--- src/rtl/regfile_write_arbiter.sv ---
// Register-file write-port arbiter: pipeline writeback has absolute priority,
// long-latency results wait in a small FIFO and drain on idle writeback cycles.
// A scoreboard flags decode sources that still have a queued long-latency write.
module regfile_write_arbiter #(
    parameter int unsigned DEPTH        = 2,
    parameter int unsigned STARVE_LIMIT = 4
) (
    input  logic        clock,
    input  logic        reset,
    input  logic        wb_valid,
    input  logic [4:0]  wb_addr,
    input  logic [31:0] wb_data,
    input  logic        lu_valid,
    output logic        lu_ready,
    input  logic [4:0]  lu_addr,
    input  logic [31:0] lu_data,
    input  logic [4:0]  q_rs,
    input  logic [4:0]  q_rt,
    output logic        hazard_rs,
    output logic        hazard_rt,
    output logic        stall_req,
    output logic        reg_we,
    output logic [4:0]  reg_waddr,
    output logic [31:0] reg_wdata
);

    localparam int unsigned AW = $clog2(DEPTH);
    localparam int unsigned CW = $clog2(STARVE_LIMIT + 1);

    typedef logic [AW:0]   ptr_t;
    typedef logic [CW-1:0] cnt_t;

    localparam ptr_t PTR_ONE = ptr_t'(1);
    localparam cnt_t CNT_ONE = cnt_t'(1);
    localparam cnt_t LIMIT   = cnt_t'(STARVE_LIMIT);

    // FIFO storage and pointers (one extra MSB distinguishes full from empty)
    logic [4:0]  fifo_addr_q [DEPTH];
    logic [31:0] fifo_data_q [DEPTH];
    ptr_t        wr_ptr_q, wr_ptr_d;
    ptr_t        rd_ptr_q, rd_ptr_d;

    // Output stage
    logic        reg_we_q, reg_we_d;
    logic [4:0]  reg_waddr_q, reg_waddr_d;
    logic [31:0] reg_wdata_q, reg_wdata_d;
    logic        from_fifo_q, from_fifo_d;

    // Starvation tracking
    cnt_t        starve_q, starve_d;
    logic        stall_q, stall_d;

    logic        full;
    logic        empty;
    logic        wb_win;
    logic        pop;
    logic        push_store;
    logic [4:0]  head_addr;
    logic [31:0] head_data;
    ptr_t        occ;
    ptr_t        slot;
    logic        rs_in_fifo;
    logic        rt_in_fifo;

    assign full       = (wr_ptr_q[AW-1:0] == rd_ptr_q[AW-1:0]) && (wr_ptr_q[AW] != rd_ptr_q[AW]);
    assign empty      = (wr_ptr_q == rd_ptr_q);
    assign lu_ready   = !full;
    assign head_addr  = fifo_addr_q[rd_ptr_q[AW-1:0]];
    assign head_data  = fifo_data_q[rd_ptr_q[AW-1:0]];
    // A write to r0 is idle for arbitration; an r0 push is handshaken but not stored
    assign wb_win     = wb_valid && (wb_addr != '0);
    assign push_store = lu_valid && !full && (lu_addr != '0);

    // Arbitration: wb wins; a head colliding with the wb address is stale and dropped
    always_comb begin
        reg_we_d    = 1'b0;
        reg_waddr_d = reg_waddr_q;
        reg_wdata_d = reg_wdata_q;
        from_fifo_d = 1'b0;
        pop         = 1'b0;
        if (wb_win) begin
            reg_we_d    = 1'b1;
            reg_waddr_d = wb_addr;
            reg_wdata_d = wb_data;
            if (!empty && (head_addr == wb_addr)) begin
                pop = 1'b1;
            end
        end else if (!empty) begin
            reg_we_d    = 1'b1;
            reg_waddr_d = head_addr;
            reg_wdata_d = head_data;
            from_fifo_d = 1'b1;
            pop         = 1'b1;
        end
    end

    // Pointer advance, starve counter and registered stall request
    always_comb begin
        rd_ptr_d = pop ? (rd_ptr_q + PTR_ONE) : rd_ptr_q;
        wr_ptr_d = push_store ? (wr_ptr_q + PTR_ONE) : wr_ptr_q;
        if (empty || pop) begin
            starve_d = '0;
        end else if (starve_q != LIMIT) begin
            starve_d = starve_q + CNT_ONE;
        end else begin
            starve_d = starve_q;
        end
        stall_d = (starve_d == LIMIT);
    end

    // Scoreboard search over the occupied FIFO slots
    always_comb begin
        rs_in_fifo = 1'b0;
        rt_in_fifo = 1'b0;
        slot       = '0;
        occ        = wr_ptr_q - rd_ptr_q;
        for (int unsigned i = 0; i < DEPTH; i++) begin
            slot = rd_ptr_q + ptr_t'(i);
            if (ptr_t'(i) < occ) begin
                if (fifo_addr_q[slot[AW-1:0]] == q_rs) rs_in_fifo = 1'b1;
                if (fifo_addr_q[slot[AW-1:0]] == q_rt) rt_in_fifo = 1'b1;
            end
        end
    end

    assign hazard_rs = (q_rs != '0) &&
                       (rs_in_fifo || (reg_we_q && from_fifo_q && (reg_waddr_q == q_rs)));
    assign hazard_rt = (q_rt != '0) &&
                       (rt_in_fifo || (reg_we_q && from_fifo_q && (reg_waddr_q == q_rt)));

    // FIFO payload write; contents need no reset because the pointers gate validity
    always_ff @(posedge clock) begin
        if (push_store) begin
            fifo_addr_q[wr_ptr_q[AW-1:0]] <= lu_addr;
            fifo_data_q[wr_ptr_q[AW-1:0]] <= lu_data;
        end
    end

    // Control and output-stage state, cleared asynchronously
    always_ff @(posedge clock or negedge reset) begin
        if (!reset) begin
            wr_ptr_q    <= '0;
            rd_ptr_q    <= '0;
            reg_we_q    <= 1'b0;
            reg_waddr_q <= '0;
            reg_wdata_q <= '0;
            from_fifo_q <= 1'b0;
            starve_q    <= '0;
            stall_q     <= 1'b0;
        end else begin
            wr_ptr_q    <= wr_ptr_d;
            rd_ptr_q    <= rd_ptr_d;
            reg_we_q    <= reg_we_d;
            reg_waddr_q <= reg_waddr_d;
            reg_wdata_q <= reg_wdata_d;
            from_fifo_q <= from_fifo_d;
            starve_q    <= starve_d;
            stall_q     <= stall_d;
        end
    end

    assign reg_we    = reg_we_q;
    assign reg_waddr = reg_waddr_q;
    assign reg_wdata = reg_wdata_q;
    assign stall_req = stall_q;

endmodule

--- config.mk ---
export PLATFORM = asap7
export DESIGN_NAME = regfile_write_arbiter
export DESIGN_NICKNAME = d
export VERILOG_FILES = /design/src/rtl/regfile_write_arbiter.sv
export SDC_FILE = /design/constraint.sdc
export NUM_CORES = 1
export LEC_CHECK = 0
export ABC_AREA = 1
export BUFFER_PORTS_ARGS = -buffer_cell BUFx2_ASAP7_75t_R
export CORE_ASPECT_RATIO = 1.5
export CORE_UTILIZATION = 30
export CORNER = TC
export CTS_CLUSTER_SIZE = 24
export DETAILED_ROUTE_END_ITERATION = 10
export GPL_ROUTABILITY_DRIVEN = 0
export HOLD_SLACK_MARGIN = 6.0
export PLACE_DENSITY_LB_ADDON = 0.2
export SYNTH_ARGS = -nofsm -noshare
export SYNTH_HDL_FRONTEND = slang
export SYNTH_SLANG_ARGS = --single-unit
--- constraint.sdc ---
# times in ps, capacitances in fF
create_clock -name clock -period 460 [get_ports clock]
set_clock_uncertainty 10 [all_clocks]
set_input_delay 23 -clock clock [delete_from_list [all_inputs] [get_ports clock]]
set_output_delay 23 -clock clock [all_outputs]
set_load 5 [all_outputs]
---- After elaboration in Yosys (flattened, before gate mapping) ----
Memory sizes are Yosys's and may differ from the RTL's.
Cells that the tools add are included.
storage, ports and cells
  flip-flop bits (word level) ............. 47
  bits in latches ......................... 0
  RAM bits ................................ 74
  bits in read-only memories .............. 0
  bits of input ports ..................... 88
  output and inout bits ................... 42
  memories kept ........................... 2
operators by class
  $add $sub $neg .......................... 4
  multipliers ............................. 0
  divide/modulo/power cells ............... 0
  magnitude comparators ................... 2
  equality and inequality tests ........... 13
  shift operators ......................... 0
  multiplexer cells ....................... 21
  bitwise gates (word level) .............. 0
  reduce and logical (&&, ||, !) cells .... 19
memories
  memory       depth  width  rd ports  clocked after Yosys merged registers in  wr ports  RTL line  RTL
  fifo_data_q  2      32     1         0                                        1         39        logic [31:0] fifo_data_q [DEPTH];
  fifo_addr_q  2      5      2         0                                        1         38        logic [4:0] fifo_addr_q [DEPTH];
operators with widths
  kind                                                       number
  two-way mux 32 bit                                         2
  equality test 5 bit                                        7
  nonzero test 5 bit                                         4
  two-way mux 1 bit                                          15
  logical AND 1 bit                                          10
  two-way mux 5 bit                                          2
  two-way mux 3 bit                                          2
  adder 2 x 1 -> 2 bit, second input constant                2
  less-than comparator 1 x 2 -> 1 bit, first input constant  2
  adder 3 x 1 -> 3 bit, second input constant                1
  equality test 3 bit, second input constant                 1
  logical OR 1 bit                                           3
  inequality test 3 bit, second input constant               1
  equality test 2 bit                                        1
  logical NOT 1 bit                                          2
  inequality test 2 x 1 -> 1 bit, second input constant      1
  subtractor 2 bit                                           1
  equality test 1 bit                                        1
  inequality test 1 bit                                      1

---- Longest topological paths before layout ----
Gate-level depths: netlist (run 1).
  depth after elaboration ................. 8
  mapped depth ............................ 11
  depth with buffers taken out ............ 9

---- Worst setup path before layout (run 1) ----
No wires, ideal clock.
  kind .................................... reg-to-reg
  start ................................... reg rd_ptr_q[1]
  end ..................................... mem fifo_addr_q[0][3]
  arrival time ............................ 271.0 ps
  data required time ...................... 428.9 ps
  path slack .............................. 157.9 ps
  cell stages (with the launch flop) ...... 11
  cells stage by stage .................... DFFASRHQNx1 XOR2x1 INVx1 OR2x6 AND2x4 AND2x4 NAND2x2 BUFx6f BUFx12f NOR2x1 AOI21x1
between the ends
  word-level cells in the longest chain between the ends .. 7
RTL lines
  what                                     RTL line  RTL
  start, declared                          41        ptr_t rd_ptr_q, rd_ptr_d;
  start signal, assigned                   152       rd_ptr_q <= rd_ptr_d;
  inequality test 1 bit                    65        assign full = (wr_ptr_q[AW-1:0] == rd_ptr_q[AW-1:0]) && (wr_ptr_q[AW] != rd_ptr_q[AW]);
  logical AND 1 bit                        65
  logical NOT 1 bit                        --
  named net lu_ready                       14        output logic lu_ready,
  logical AND 1 bit (2 in series)          72        assign push_store = lu_valid && !full && (lu_addr != '0);
  two-way mux 1 bit                        133       if (push_store) begin
  two-way mux 1 bit (not written as such)  134       fifo_addr_q[wr_ptr_q[AW-1:0]] <= lu_addr;
  end, declared                            38
The timed path passes the listed nets, and every way through them passes these cells.

---- Worst setup path in the final report (run 1) ----
  start ................................... reg rd_ptr_q[0]
  end ..................................... out hazard_rt
between the ends
  word-level cells in the longest chain between the ends .. 8
  elaborated cells between the ends (all ways) .. 13
RTL lines
  what                                                                        RTL line  RTL
  parallel branches: the longest is 5 deep, another holds memory (2 x 5 bit)  --
  two-way mux 1 bit (*)                                                       119       if (ptr_t'(i) < occ) begin
  logical OR 1 bit (*)                                                        129       (rt_in_fifo || (reg_we_q && from_fifo_q && (reg_waddr_q == q_rt)));
  logical AND 1 bit (*)                                                       128       assign hazard_rt = (q_rt != '0) &&
  end, declared                                                               20        output logic hazard_rt,
Mark *: on every way between the ends.

==> summary.md, run 1 <==
| Metric | Value |
|---|---|
| Cells after Synth | `653` |
| Drt pass-1 iters | `4` |
| Synth Area per Inst | `roughly 0.14 µm²` |
| # rows | `around 80` |
| Clock root buffer | `BUFx4` |
| Share of the yosys chip area belonging to registers | `between 40% and 50%` |
| Number of global-route vias before repair | `6897` |
| Syn Std Cell Area | `a little over 90 µm²` |
| Async SR Flop Fraction | `roughly two fifths` |
| Core area | `299 µm²` |
| Status | `finished, final reports clean` |
| Clock tree from TritonCTS | `built` |
| Main synth FF type | `DFFHQNx1` |
| Synth unique cells | `31` |
| Die span in x | `16.3 µm` |
| Global Route Usage Sum | `6.70%` |
| WP data arrival | `398 ps` |
| Clk sink count | `121` |
| Share of the synthesized area in the top cell type | `23.6%` |
| Initial Util | `30.6%` |
| DIE AREA | `380 µm²` |
| Final Max Tran Viols | `0` |
| Clock latency on the worst-skew pair | `86 ps` |
| Clk buf depth | `2` |
| Routed WL per cell | `1.58 µm` |
| Global route overflow | `0` |
| M4 usage | `2.52%` |
| Worst-Margin Slew | `between 150 and 200 ps` |
| Largest net degree at the start of global routing | `75` |
| Diode count | `0` |
| Count leader, synth | `NOR2x1` |
| Period utilization | `93.8%` |
| I/O Buffers | `129` |
| Num ports | `130` |
| Largest area contributor in the netlist | `DFFHQNx1` |
| Clock H-tree levels | `4` |
| # Post-CTS Setup Buffers | `0` |
| Setup_tns | `0 ps` |
| Hold Path Class | `input pin to async pin` |
| Ys Warns | `1` |
| Startpoint types | `flop` |
| Area Overhead vs Synth | `46.9%` |
| DRT Wirelength | `~2100 µm` |
| Hpwl dp | `1370 µm` |
| DR iter-0 viols | `between 60 and 70` |
| PwrDens | `16100 nW/µm²` |
| Reg clk slew, reported paths | `14 ps` |
| CP Max Fanout | `73` |
| Top cells by area, synth | `DFFHQNx1, DFFASRHQNx1, AOI21x1` |
| Die boundary height | `23.4 µm` |
| Share of post-route cells with drive strength above 1 | `49.7%` |
| DRC viols | `0` |
| Tot Pwr | `2160 µW` |
| Endpoints failing setup | `0` |
| Leakage | `0.103 µW` |
| Max capacitance violation total | `0` |
| Seq cells post-synth | `between 100 and 150` |
| Final #Nets | `1250` |
| Fill count | `1624` |
| RSZ-0062 raised after global routing | `no` |
| WS Path Type | `flop to output pin` |
| CP endpoint kind | `output pin` |
| Max Clk Rate | `2320 MHz` |
| Worst Path Required | `~430 ps` |
| Via Count | `approximately 7300` |
| Layer with the highest usage | `M3` |
| M2 usage | `roughly 13%` |
| M3 usage | `between 10 and 15%` |
| CTS Buf Count | `17` |
| Slew headroom | `45.2%` |
| Maximum VDD drop | `approximately 4400 µV` |
| Final Hold Viols | `0` |
| Synth cell count leaders | `NOR2x1, AOI21x1, INVx1` |
| Via-to-Cell Ratio | `5.52` |
| Final ANT Viol Nets | `0` |
| FF/Latch Area | `39.4 µm²` |
| Multi-input logic area | `44.3 µm²` |
| Final critical-path required period | `around 430 ps` |
| Global-route wire length before repair | `3230 µm` |
[metrics by stage]
| stage | worst slack, ps | hold slack (ps) | util [%] | instance area, µm² | std cells |
|---|---|---|---|---|---|
| 6_report | 28.7 | 15.8 | 44.9 | 134 | 1330 |
| 5_1_grt | 3.47 | 10.1 | 44.9 | 134 | 1330 |
| 4_1_cts | 4.09 | -48.3 | 41.3 | 124 | 1184 |
| 3_5_place_dp | 78.3 | 6.44 | 34.9 | 104 | 955 |
| 3_3_place_gp | 78.9 | 6.43 | 34.9 | 104 | 955 |
| 2_1_floorplan | 158 | -8.16 | - | 93.5 | 699 |
[cell families (layout without fill, tap and decap cells)]
logic type | count (synthesis) | in the layout | synth area share, %
buf+inv | 120 | 595 | 8.48
other cells | 1 | 47 | 0.0478
xor+xnor | 41 | 41 | 7.21
flops | 121 | 121 | 43.1
compound gates | 202 | 202 | 24.6
simple gates | 168 | 168 | 16.6
[metal layers]
| metal | vias up | wire length [µm] |
|---|---|---|
| M1 | 3084 | - |
| M2 | 3946 | 788 |
| M3 | 241 | 1120 |
| M4 | 77 | 118 |
| M5 | 0 | 79 |
| M6 | 0 | 0 |
| M7 | - | 0 |
[power by group]
group          internal [µW]  switching [µW]
clock network            201             122
logic                    549             597
registers                583             106
[sequential cells by signal (all words and copies together) (netlist names)]
name,cells
starve_q,3
fifo_addr_q,10
reg_we,1
wr_ptr_q,2
from_fifo_q,1
stall_req,1
reg_wdata,32
reg_waddr,5
fifo_data_q,64
rd_ptr_q,2
[path summary, 6_finish.rpt]
path,end,slack (ps),cells past startpoint,start
max in group asynchronous,wr_ptr_q[1],338,7,reset
max,hazard_rt,29,8,rd_ptr_q[0]
min,reg_wdata[23],16,7,reset
min reg2reg,fifo_data_q[0][13],42,1,fifo_data_q[0][13]
min in group clock,reg_wdata[4],17,6,wb_data[4]
max reg2reg,fifo_data_q[1][7],57,11,rd_ptr_q[1]
[layout make-up]
class	count	area share [%]
Inverter	83	2.71
Sequential cell	121	29.3
Clock buffer	30	3.56
Multi-Input combinational cell	411	32.9
Clock inverter	1	0.0543
Tie cell	47	1.53
Timing Repair Buffer	481	26.5
Tap cell	156	3.39
[layout by cell type, fill, tap and decap left out]
cell type	n
INVx1	82
BUFx6f	1
AND4x1	2
OAI21x1	9
DFFHQNx1	74
OR3x1	1
BUFx4f	6
NAND3x1	1
OR2x6	1
AND2x2	22
NAND2x1	13
AO21x1	56
NAND2x2	2
DFFASRHQNx1	47
AND3x1	13
BUFx4	1
NOR2x1	108
OA21x2	3
BUFx10	19
XOR2x1	1
TIEHIx1	47
AND2x4	2
OR5x1	1
BUFx2	478
AO22x1	36
AOI211x1	1
XOR2x2	37
BUFx8	2
AOI21x1	97
XNOR2x2	3
INVx2	1
AND5x1	2
INVx3	1
BUFx3	4
[worst max-delay path: stages, from the launching register on]
cell	delay (ps)
DFFASRHQNx1	66
BUFx10	44
AND2x2	40
NOR2x1	20
XOR2x2	38
AND3x1	27
AOI21x1	12
AOI21x1	13
BUFx2	28
[repair_timing]
action	4_1_cts	5_1_grt
resized for setup	0	2
setup endpoints to repair	0	2
hold endpoints to repair	162	51
hold buffers	198	146
No activity file was read; power rests on OpenSTA's default activity.
==> inputs of run 2 (changes only) <==
--- a/config.mk
+++ b/config.mk
@@ -11,5 +11,5 @@
 export CORE_UTILIZATION = 30
 export CORNER = TC
-export CTS_CLUSTER_SIZE = 24
+export CTS_CLUSTER_SIZE = 10
 export DETAILED_ROUTE_END_ITERATION = 10
 export GPL_ROUTABILITY_DRIVEN = 0
--- a/constraint.sdc
+++ b/constraint.sdc
@@ -4,3 +4,3 @@
 set_input_delay 23 -clock clock [delete_from_list [all_inputs] [get_ports clock]]
 set_output_delay 23 -clock clock [all_outputs]
-set_load 5 [all_outputs]
+set_load 10 [all_outputs]
==> summary.md, run 2 (synthesis gave the netlist of run 1 again) <==
| Metric | Value |
|---|---|
| Worst Path Required | `about 430 ps` |
| Clk buf depth | `2` |
| Post-CTS Resized | `0` |
| Final Hold Viols | `0` |
| CTS Buf Count | `17` |
| Die boundary height | `23.4 µm` |
| Reg clk slew, reported paths | `16 ps` |
| Maximum VDD drop | `between 5000 and 6000 µV` |
| Hold Path Class | `input pin to flop` |
| M4 wire length | `110 µm` |
| M2 Routed Length | `between 800 and 900 µm` |
| Final critical-path required period | `444 ps` |
| Crit path max-delay family | `simple AND/OR/NAND/NOR gates` |
| Via Count | `7284` |
| DRT Wirelength | `2110 µm` |
| Setup_tns | `0 ps` |
| DR iter-0 viols | `111` |
| Max capacitance violation total | `0` |
| Endpoints failing setup | `0` |
| I/O Buffers | `~130` |
| Num ports | `130` |
| CP most frequent cell | `AOI21x1` |
| Number of global-route vias before repair | `6716` |
| Clock root buffer | `BUFx4` |
| Final #Nets | `1253` |
| Clock H-tree levels | `4` |
| Die span in x | `~16 µm` |
| Routed WL per cell | `1.58 µm` |
| Global route overflow | `0` |
| Hpwl dp | `1380 µm` |
| Status | `finished, final reports clean` |
| WP data arrival | `around 410 ps` |
| Clock latency on the worst-skew pair | `85 ps` |
| Clock tree from TritonCTS | `built` |
| Crit-path cells | `BUFx6f > AND2x2 > NOR2x1 > XOR2x2 > AND3x1 > AOI21x1 > AOI21x1 > BUFx2` |
| Hold path cells | `6` |
| Leakage | `0.104 µW` |
| Worst-Margin Slew | `142 ps` |
| Worst path slowest cell | `DFFASRHQNx1` |
| M3 wire len | `between 1000 and 1500 µm` |
| Area Overhead vs Synth | `47.8%` |
| Final Max Tran Viols | `0` |
| Most frequent cells in the layout | `BUFx2, NOR2x1, AOI21x1, INVx1, DFFHQNx1` |
| WS Path Type | `flop to output pin` |
| Core area | `299 µm²` |
| CP endpoint kind | `output pin` |
| CP Max Fanout | `52` |
| Clk sink count | `121` |
| Largest net degree at the start of global routing | `between 70 and 80` |
| Slew headroom | `55.5%` |
| Final ANT Viol Nets | `0` |
| PwrDens | `~17000 nW/µm²` |
| DIE AREA | `380 µm²` |
| # Post-CTS Setup Buffers | `0` |
| Global-route wire length before repair | `3190 µm` |
| DRC viols | `0` |
| Crit. path cell count | `8` |
| Share of post-route cells with drive strength above 1 | `49.8%` |
| CP max stage delay | `69 ps` |
| Diode count | `0` |
| Tot Pwr | `approximately 2300 µW` |
| Most common cell after layout, fill and taps aside | `BUFx2` |
| Worst reg-to-reg path cell count | `11` |
| Max Clk Rate | `2250 MHz` |
| # rows | `approximately 80` |
| Global Route Usage Sum | `6.64%` |
| Initial Util | `a little under a third` |
| Max reg flops | `64` |
| Period utilization | `96.6%` |
| Min Hold Slack | `17.0 ps` |
| Via-to-Cell Ratio | `5.46` |
| Drt pass-1 iters | `3` |
| Startpoint types | `flop` |
| RSZ-0062 raised after global routing | `no` |
| Buf/Inv on CP | `2` |
| Fill count | `approximately 1600` |
[run 2: changes by cell type in the layout (fill, tap and decap cells not counted), sizes merged]
cell / previous run / this run
BUF: 511 / 509
INV: 84 / 90
[run 2: per-stage QoR]
| step | worst slack (ps) | instance area (µm²) | cells | utilization [%] |
|---|---|---|---|---|
| floorplan | 147 | 93.5 | 699 | - |
| global placement | 92.7 | 104 | 956 | 34.9 |
| detailed placement | 87.1 | 104 | 956 | 34.9 |
| CTS | 18.1 | 125 | 1189 | 41.6 |
| global route | 4.72 | 135 | 1334 | 45.2 |
| finish | 15.8 | 135 | 1334 | 45.2 |
[run 2: final timing paths]
check / startpoint / endpoint / slack [ps]
setup / recovery: rd_ptr_q[0] / hazard_rt / 16
setup reg to reg: rd_ptr_q[1] / fifo_data_q[1][23] / 82
max in group asynchronous: reset / reg_wdata[8] / 334
min in group asynchronous: reset / reg_wdata[12] / 24
hold / removal: wb_data[31] / reg_wdata[31] / 17
hold reg to reg: fifo_data_q[0][14] / fifo_data_q[0][14] / 41
[run 2: per-layer routing]
| layer | global-route usage (%) | vias to the layer above | share of wire (%) |
|---|---|---|---|
| M7 | 0 | - | 0 |
| M6 | 0 | 0 | 0 |
| M5 | 2.65 | 0 | 4.3 |
| M4 | 2.05 | 78 | 5.2 |
| M3 | 14.1 | 229 | 52 |
| M2 | 13.4 | 3886 | 38 |
| M1 | - | 3091 | - |
[run 2: layout make-up]
type / count / area, µm² / share of cell area [%]
tie cells: 47 / 2.06 / 1.52
well taps: 156 / 4.55 / 3.37
clock buffers: 25 / 5.00 / 3.70
flip-flops and latches: 121 / 39.4 / 29.2
inverters: 83 / 3.65 / 2.70
multi-input cells: 411 / 44.3 / 32.8
repair buffers: 484 / 35.6 / 26.4
clock inverters: 7 / 0.583 / 0.432
[run 2: worst min-delay path: cells and delay by family]
kind / cells / cell delay (ps)
buffers and inverters: 4 / 66
AOI/OAI and AO/OA: 2 / 37
[run 2: where the power goes]
| part | leakage [µW] | internal, µW | total (µW) | switching, µW |
|---|---|---|---|---|
| Sequential | 0.0251 | 583 | 689 | 106 |
| Clock | 0.00808 | 229 | 366 | 136 |
| Combinational | 0.0708 | 548 | 1250 | 706 |
| Total | 0.104 | 1360 | 2310 | 949 |
[run 2: timing repair]
action	4_1_cts	5_1_grt
setup endpoints to repair	0	0
hold buffers	201	145
endpoints found under the hold margin	135	52
==> inputs of run 3 (changes only) <==
Settings changed: CORE_UTILIZATION 30 to 60.
==> summary.md, run 3 (synthesis gave the netlist of run 1 again) <==
| Metric | Value |
|---|---|
| Worst reg-to-reg path cell count | `11` |
| CTS Buf Count | `17` |
| DP Area | `103 µm²` |
| DIE AREA | `207 µm²` |
| Tot Pwr | `2420 µW` |
| Core area | `roughly 150 µm²` |
| Post-Place Cells | `911` |
| Via Count | `slightly below 8000` |
| # rows | `55` |
| I/O Buffers | `129` |
| Num ports | `130` |
| Max Clk Rate | `between 2000 and 2500 MHz` |
| Reg clk slew, reported paths | `16 ps` |
| Final Instance Area | `132 µm²` |
| Hold Path Class | `input pin to async pin` |
| Final Hold Viols | `0` |
| Max reg flops | `between 60 and 70` |
| Global-route wire length before repair | `3340 µm` |
| Via-to-Cell Ratio | `between 6 and 7` |
| Startpoint types | `flop` |
| Clock H-tree levels | `4` |
| Final #Nets | `approximately 1200` |
| Hpwl dp | `1310 µm` |
| Slew headroom | `20.8%` |
| Most common cell after layout, fill and taps aside | `BUFx2` |
| Clk buf depth | `2` |
| DR iter-0 viols | `108` |
| Largest net degree at the start of global routing | `74` |
| Initial Util | `between 60% and 70%` |
| CP Max Fanout | `between 70 and 80` |
| Post-Layout Cell Count | `about 1300` |
| Post-CTS Resized | `0` |
| Die boundary height | `roughly 17 µm` |
| Drt pass-1 iters | `4` |
| CP endpoint kind | `output pin` |
| Worst Path Required | `427 ps` |
| Number of global-route vias before repair | `7178` |
| Final WS setup | `around 15 ps` |
| DRC viols | `0` |
| Final ANT Viol Nets | `0` |
| Most frequent cells in the layout | `BUFx2, NOR2x1, AOI21x1, INVx1, DFFHQNx1` |
| Leakage | `between 0.1 and 0.15 µW` |
| PwrDens | `18300 nW/µm²` |
| Clock latency on the worst-skew pair | `around 84 ps` |
| WP data arrival | `412 ps` |
| Clk sink count | `121` |
| Clock root buffer | `BUFx4` |
| Endpoints failing setup | `0` |
| Global Route Usage Sum | `12.3%` |
| Global route overflow | `0` |
| Final Max Tran Viols | `0` |
| Share of post-route cells with drive strength above 1 | `48.3%` |
| Worst r2r dst | `fifo_data_q[0][6]` |
| Maximum VDD drop | `7730 µV` |
| FF/Latch Area | `39.4 µm²` |
| DRT Wirelength | `2610 µm` |
| Worst-Margin Slew | `254 ps` |
| Final critical-path required period | `around 440 ps` |
| Multi-input logic area | `44.3 µm²` |
| Status | `finished, final reports clean` |
| Die span in x | `12.1 µm` |
| Diode count | `0` |
| Area Overhead vs Synth | `44.7%` |
| Routed WL per cell | `2.08 µm` |
| Pre-CTS worst setup slack | `approximately 97 ps` |
| Max capacitance violation total | `0` |
| Register-to-register setup slack | `49 ps` |
| Min Hold Slack | `about 6.9 ps` |
| Clock tree from TritonCTS | `built` |
| Fill count | `489` |
| Reg2Reg Launch Point | `rd_ptr_q[1]` |
| WS Path Type | `flop to output pin` |
| Period utilization | `between 90% and 100%` |
[run 3: cell count changes in the layout (fill, tap and decap cells not counted), sizes merged]
cell,delta
BUF,-34
[run 3: power by group]
| group | switching (µW) | internal, µW |
|---|---|---|
| Combinational | 750 | 538 |
| Sequential | 121 | 582 |
| Clock | 148 | 279 |
[run 3: worst max-delay path by stage]
stage                     start                 to  slack [ps]  cells after the start
CTS                 rd_ptr_q[0]          hazard_rt          14                      9
finish              rd_ptr_q[0]          hazard_rt          15                      9
global route        rd_ptr_q[0]          hazard_rt          -2                      9
detailed placement  rd_ptr_q[1]  fifo_data_q[0][7]          97                      9
global placement    rd_ptr_q[1]  fifo_data_q[0][7]         103                      9
floorplan           rd_ptr_q[0]          hazard_rt         147                      8
[run 3: cell type report]
type / instances / share of cell area [%]
clock inverter: 7 / 0.540
clock buffer: 25 / 4.43
inverter: 83 / 2.75
sequential: 121 / 29.8
timing repair buffer: 450 / 25.1
tie: 47 / 1.55
tap: 110 / 2.42
multi-input combinational: 411 / 33.4
[run 3: what timing repair did]
item,CTS,global route
hold buffers,190,121
endpoints found under the hold margin,159,94
setup buffers,0,0
[run 3: critical path: stages (launching register included)]
cell,delay [ps]
DFFASRHQNx1,65
BUFx6f,60
NOR2x1,34
INVx1,23
NAND2x1,19
XOR2x2,36
AND3x1,25
AOI21x1,11
AOI21x1,13
BUFx2,38
[run 3: per-layer routing]
metal | share of wire [%] | routed length (µm) | track usage (%) | vias to the layer above
M1 | - | - | - | 3023
M2 | 29 | 751 | 23.1 | 4237
M3 | 59 | 1530 | 29.1 | 574
M4 | 8.2 | 214 | 3.03 | 112
M5 | 4.5 | 117 | 3.99 | 0
M6 | 0 | 0 | 0 | 0
M7 | 0 | 0 | 0 | -
[run 3: per-stage QoR]
stage	utilization [%]	TNS, ps
floorplan	-	0
global placement	69.1	0
detailed placement	69.1	0
CTS	82.8	0
global route	88.8	-2.75
finish	88.8	0
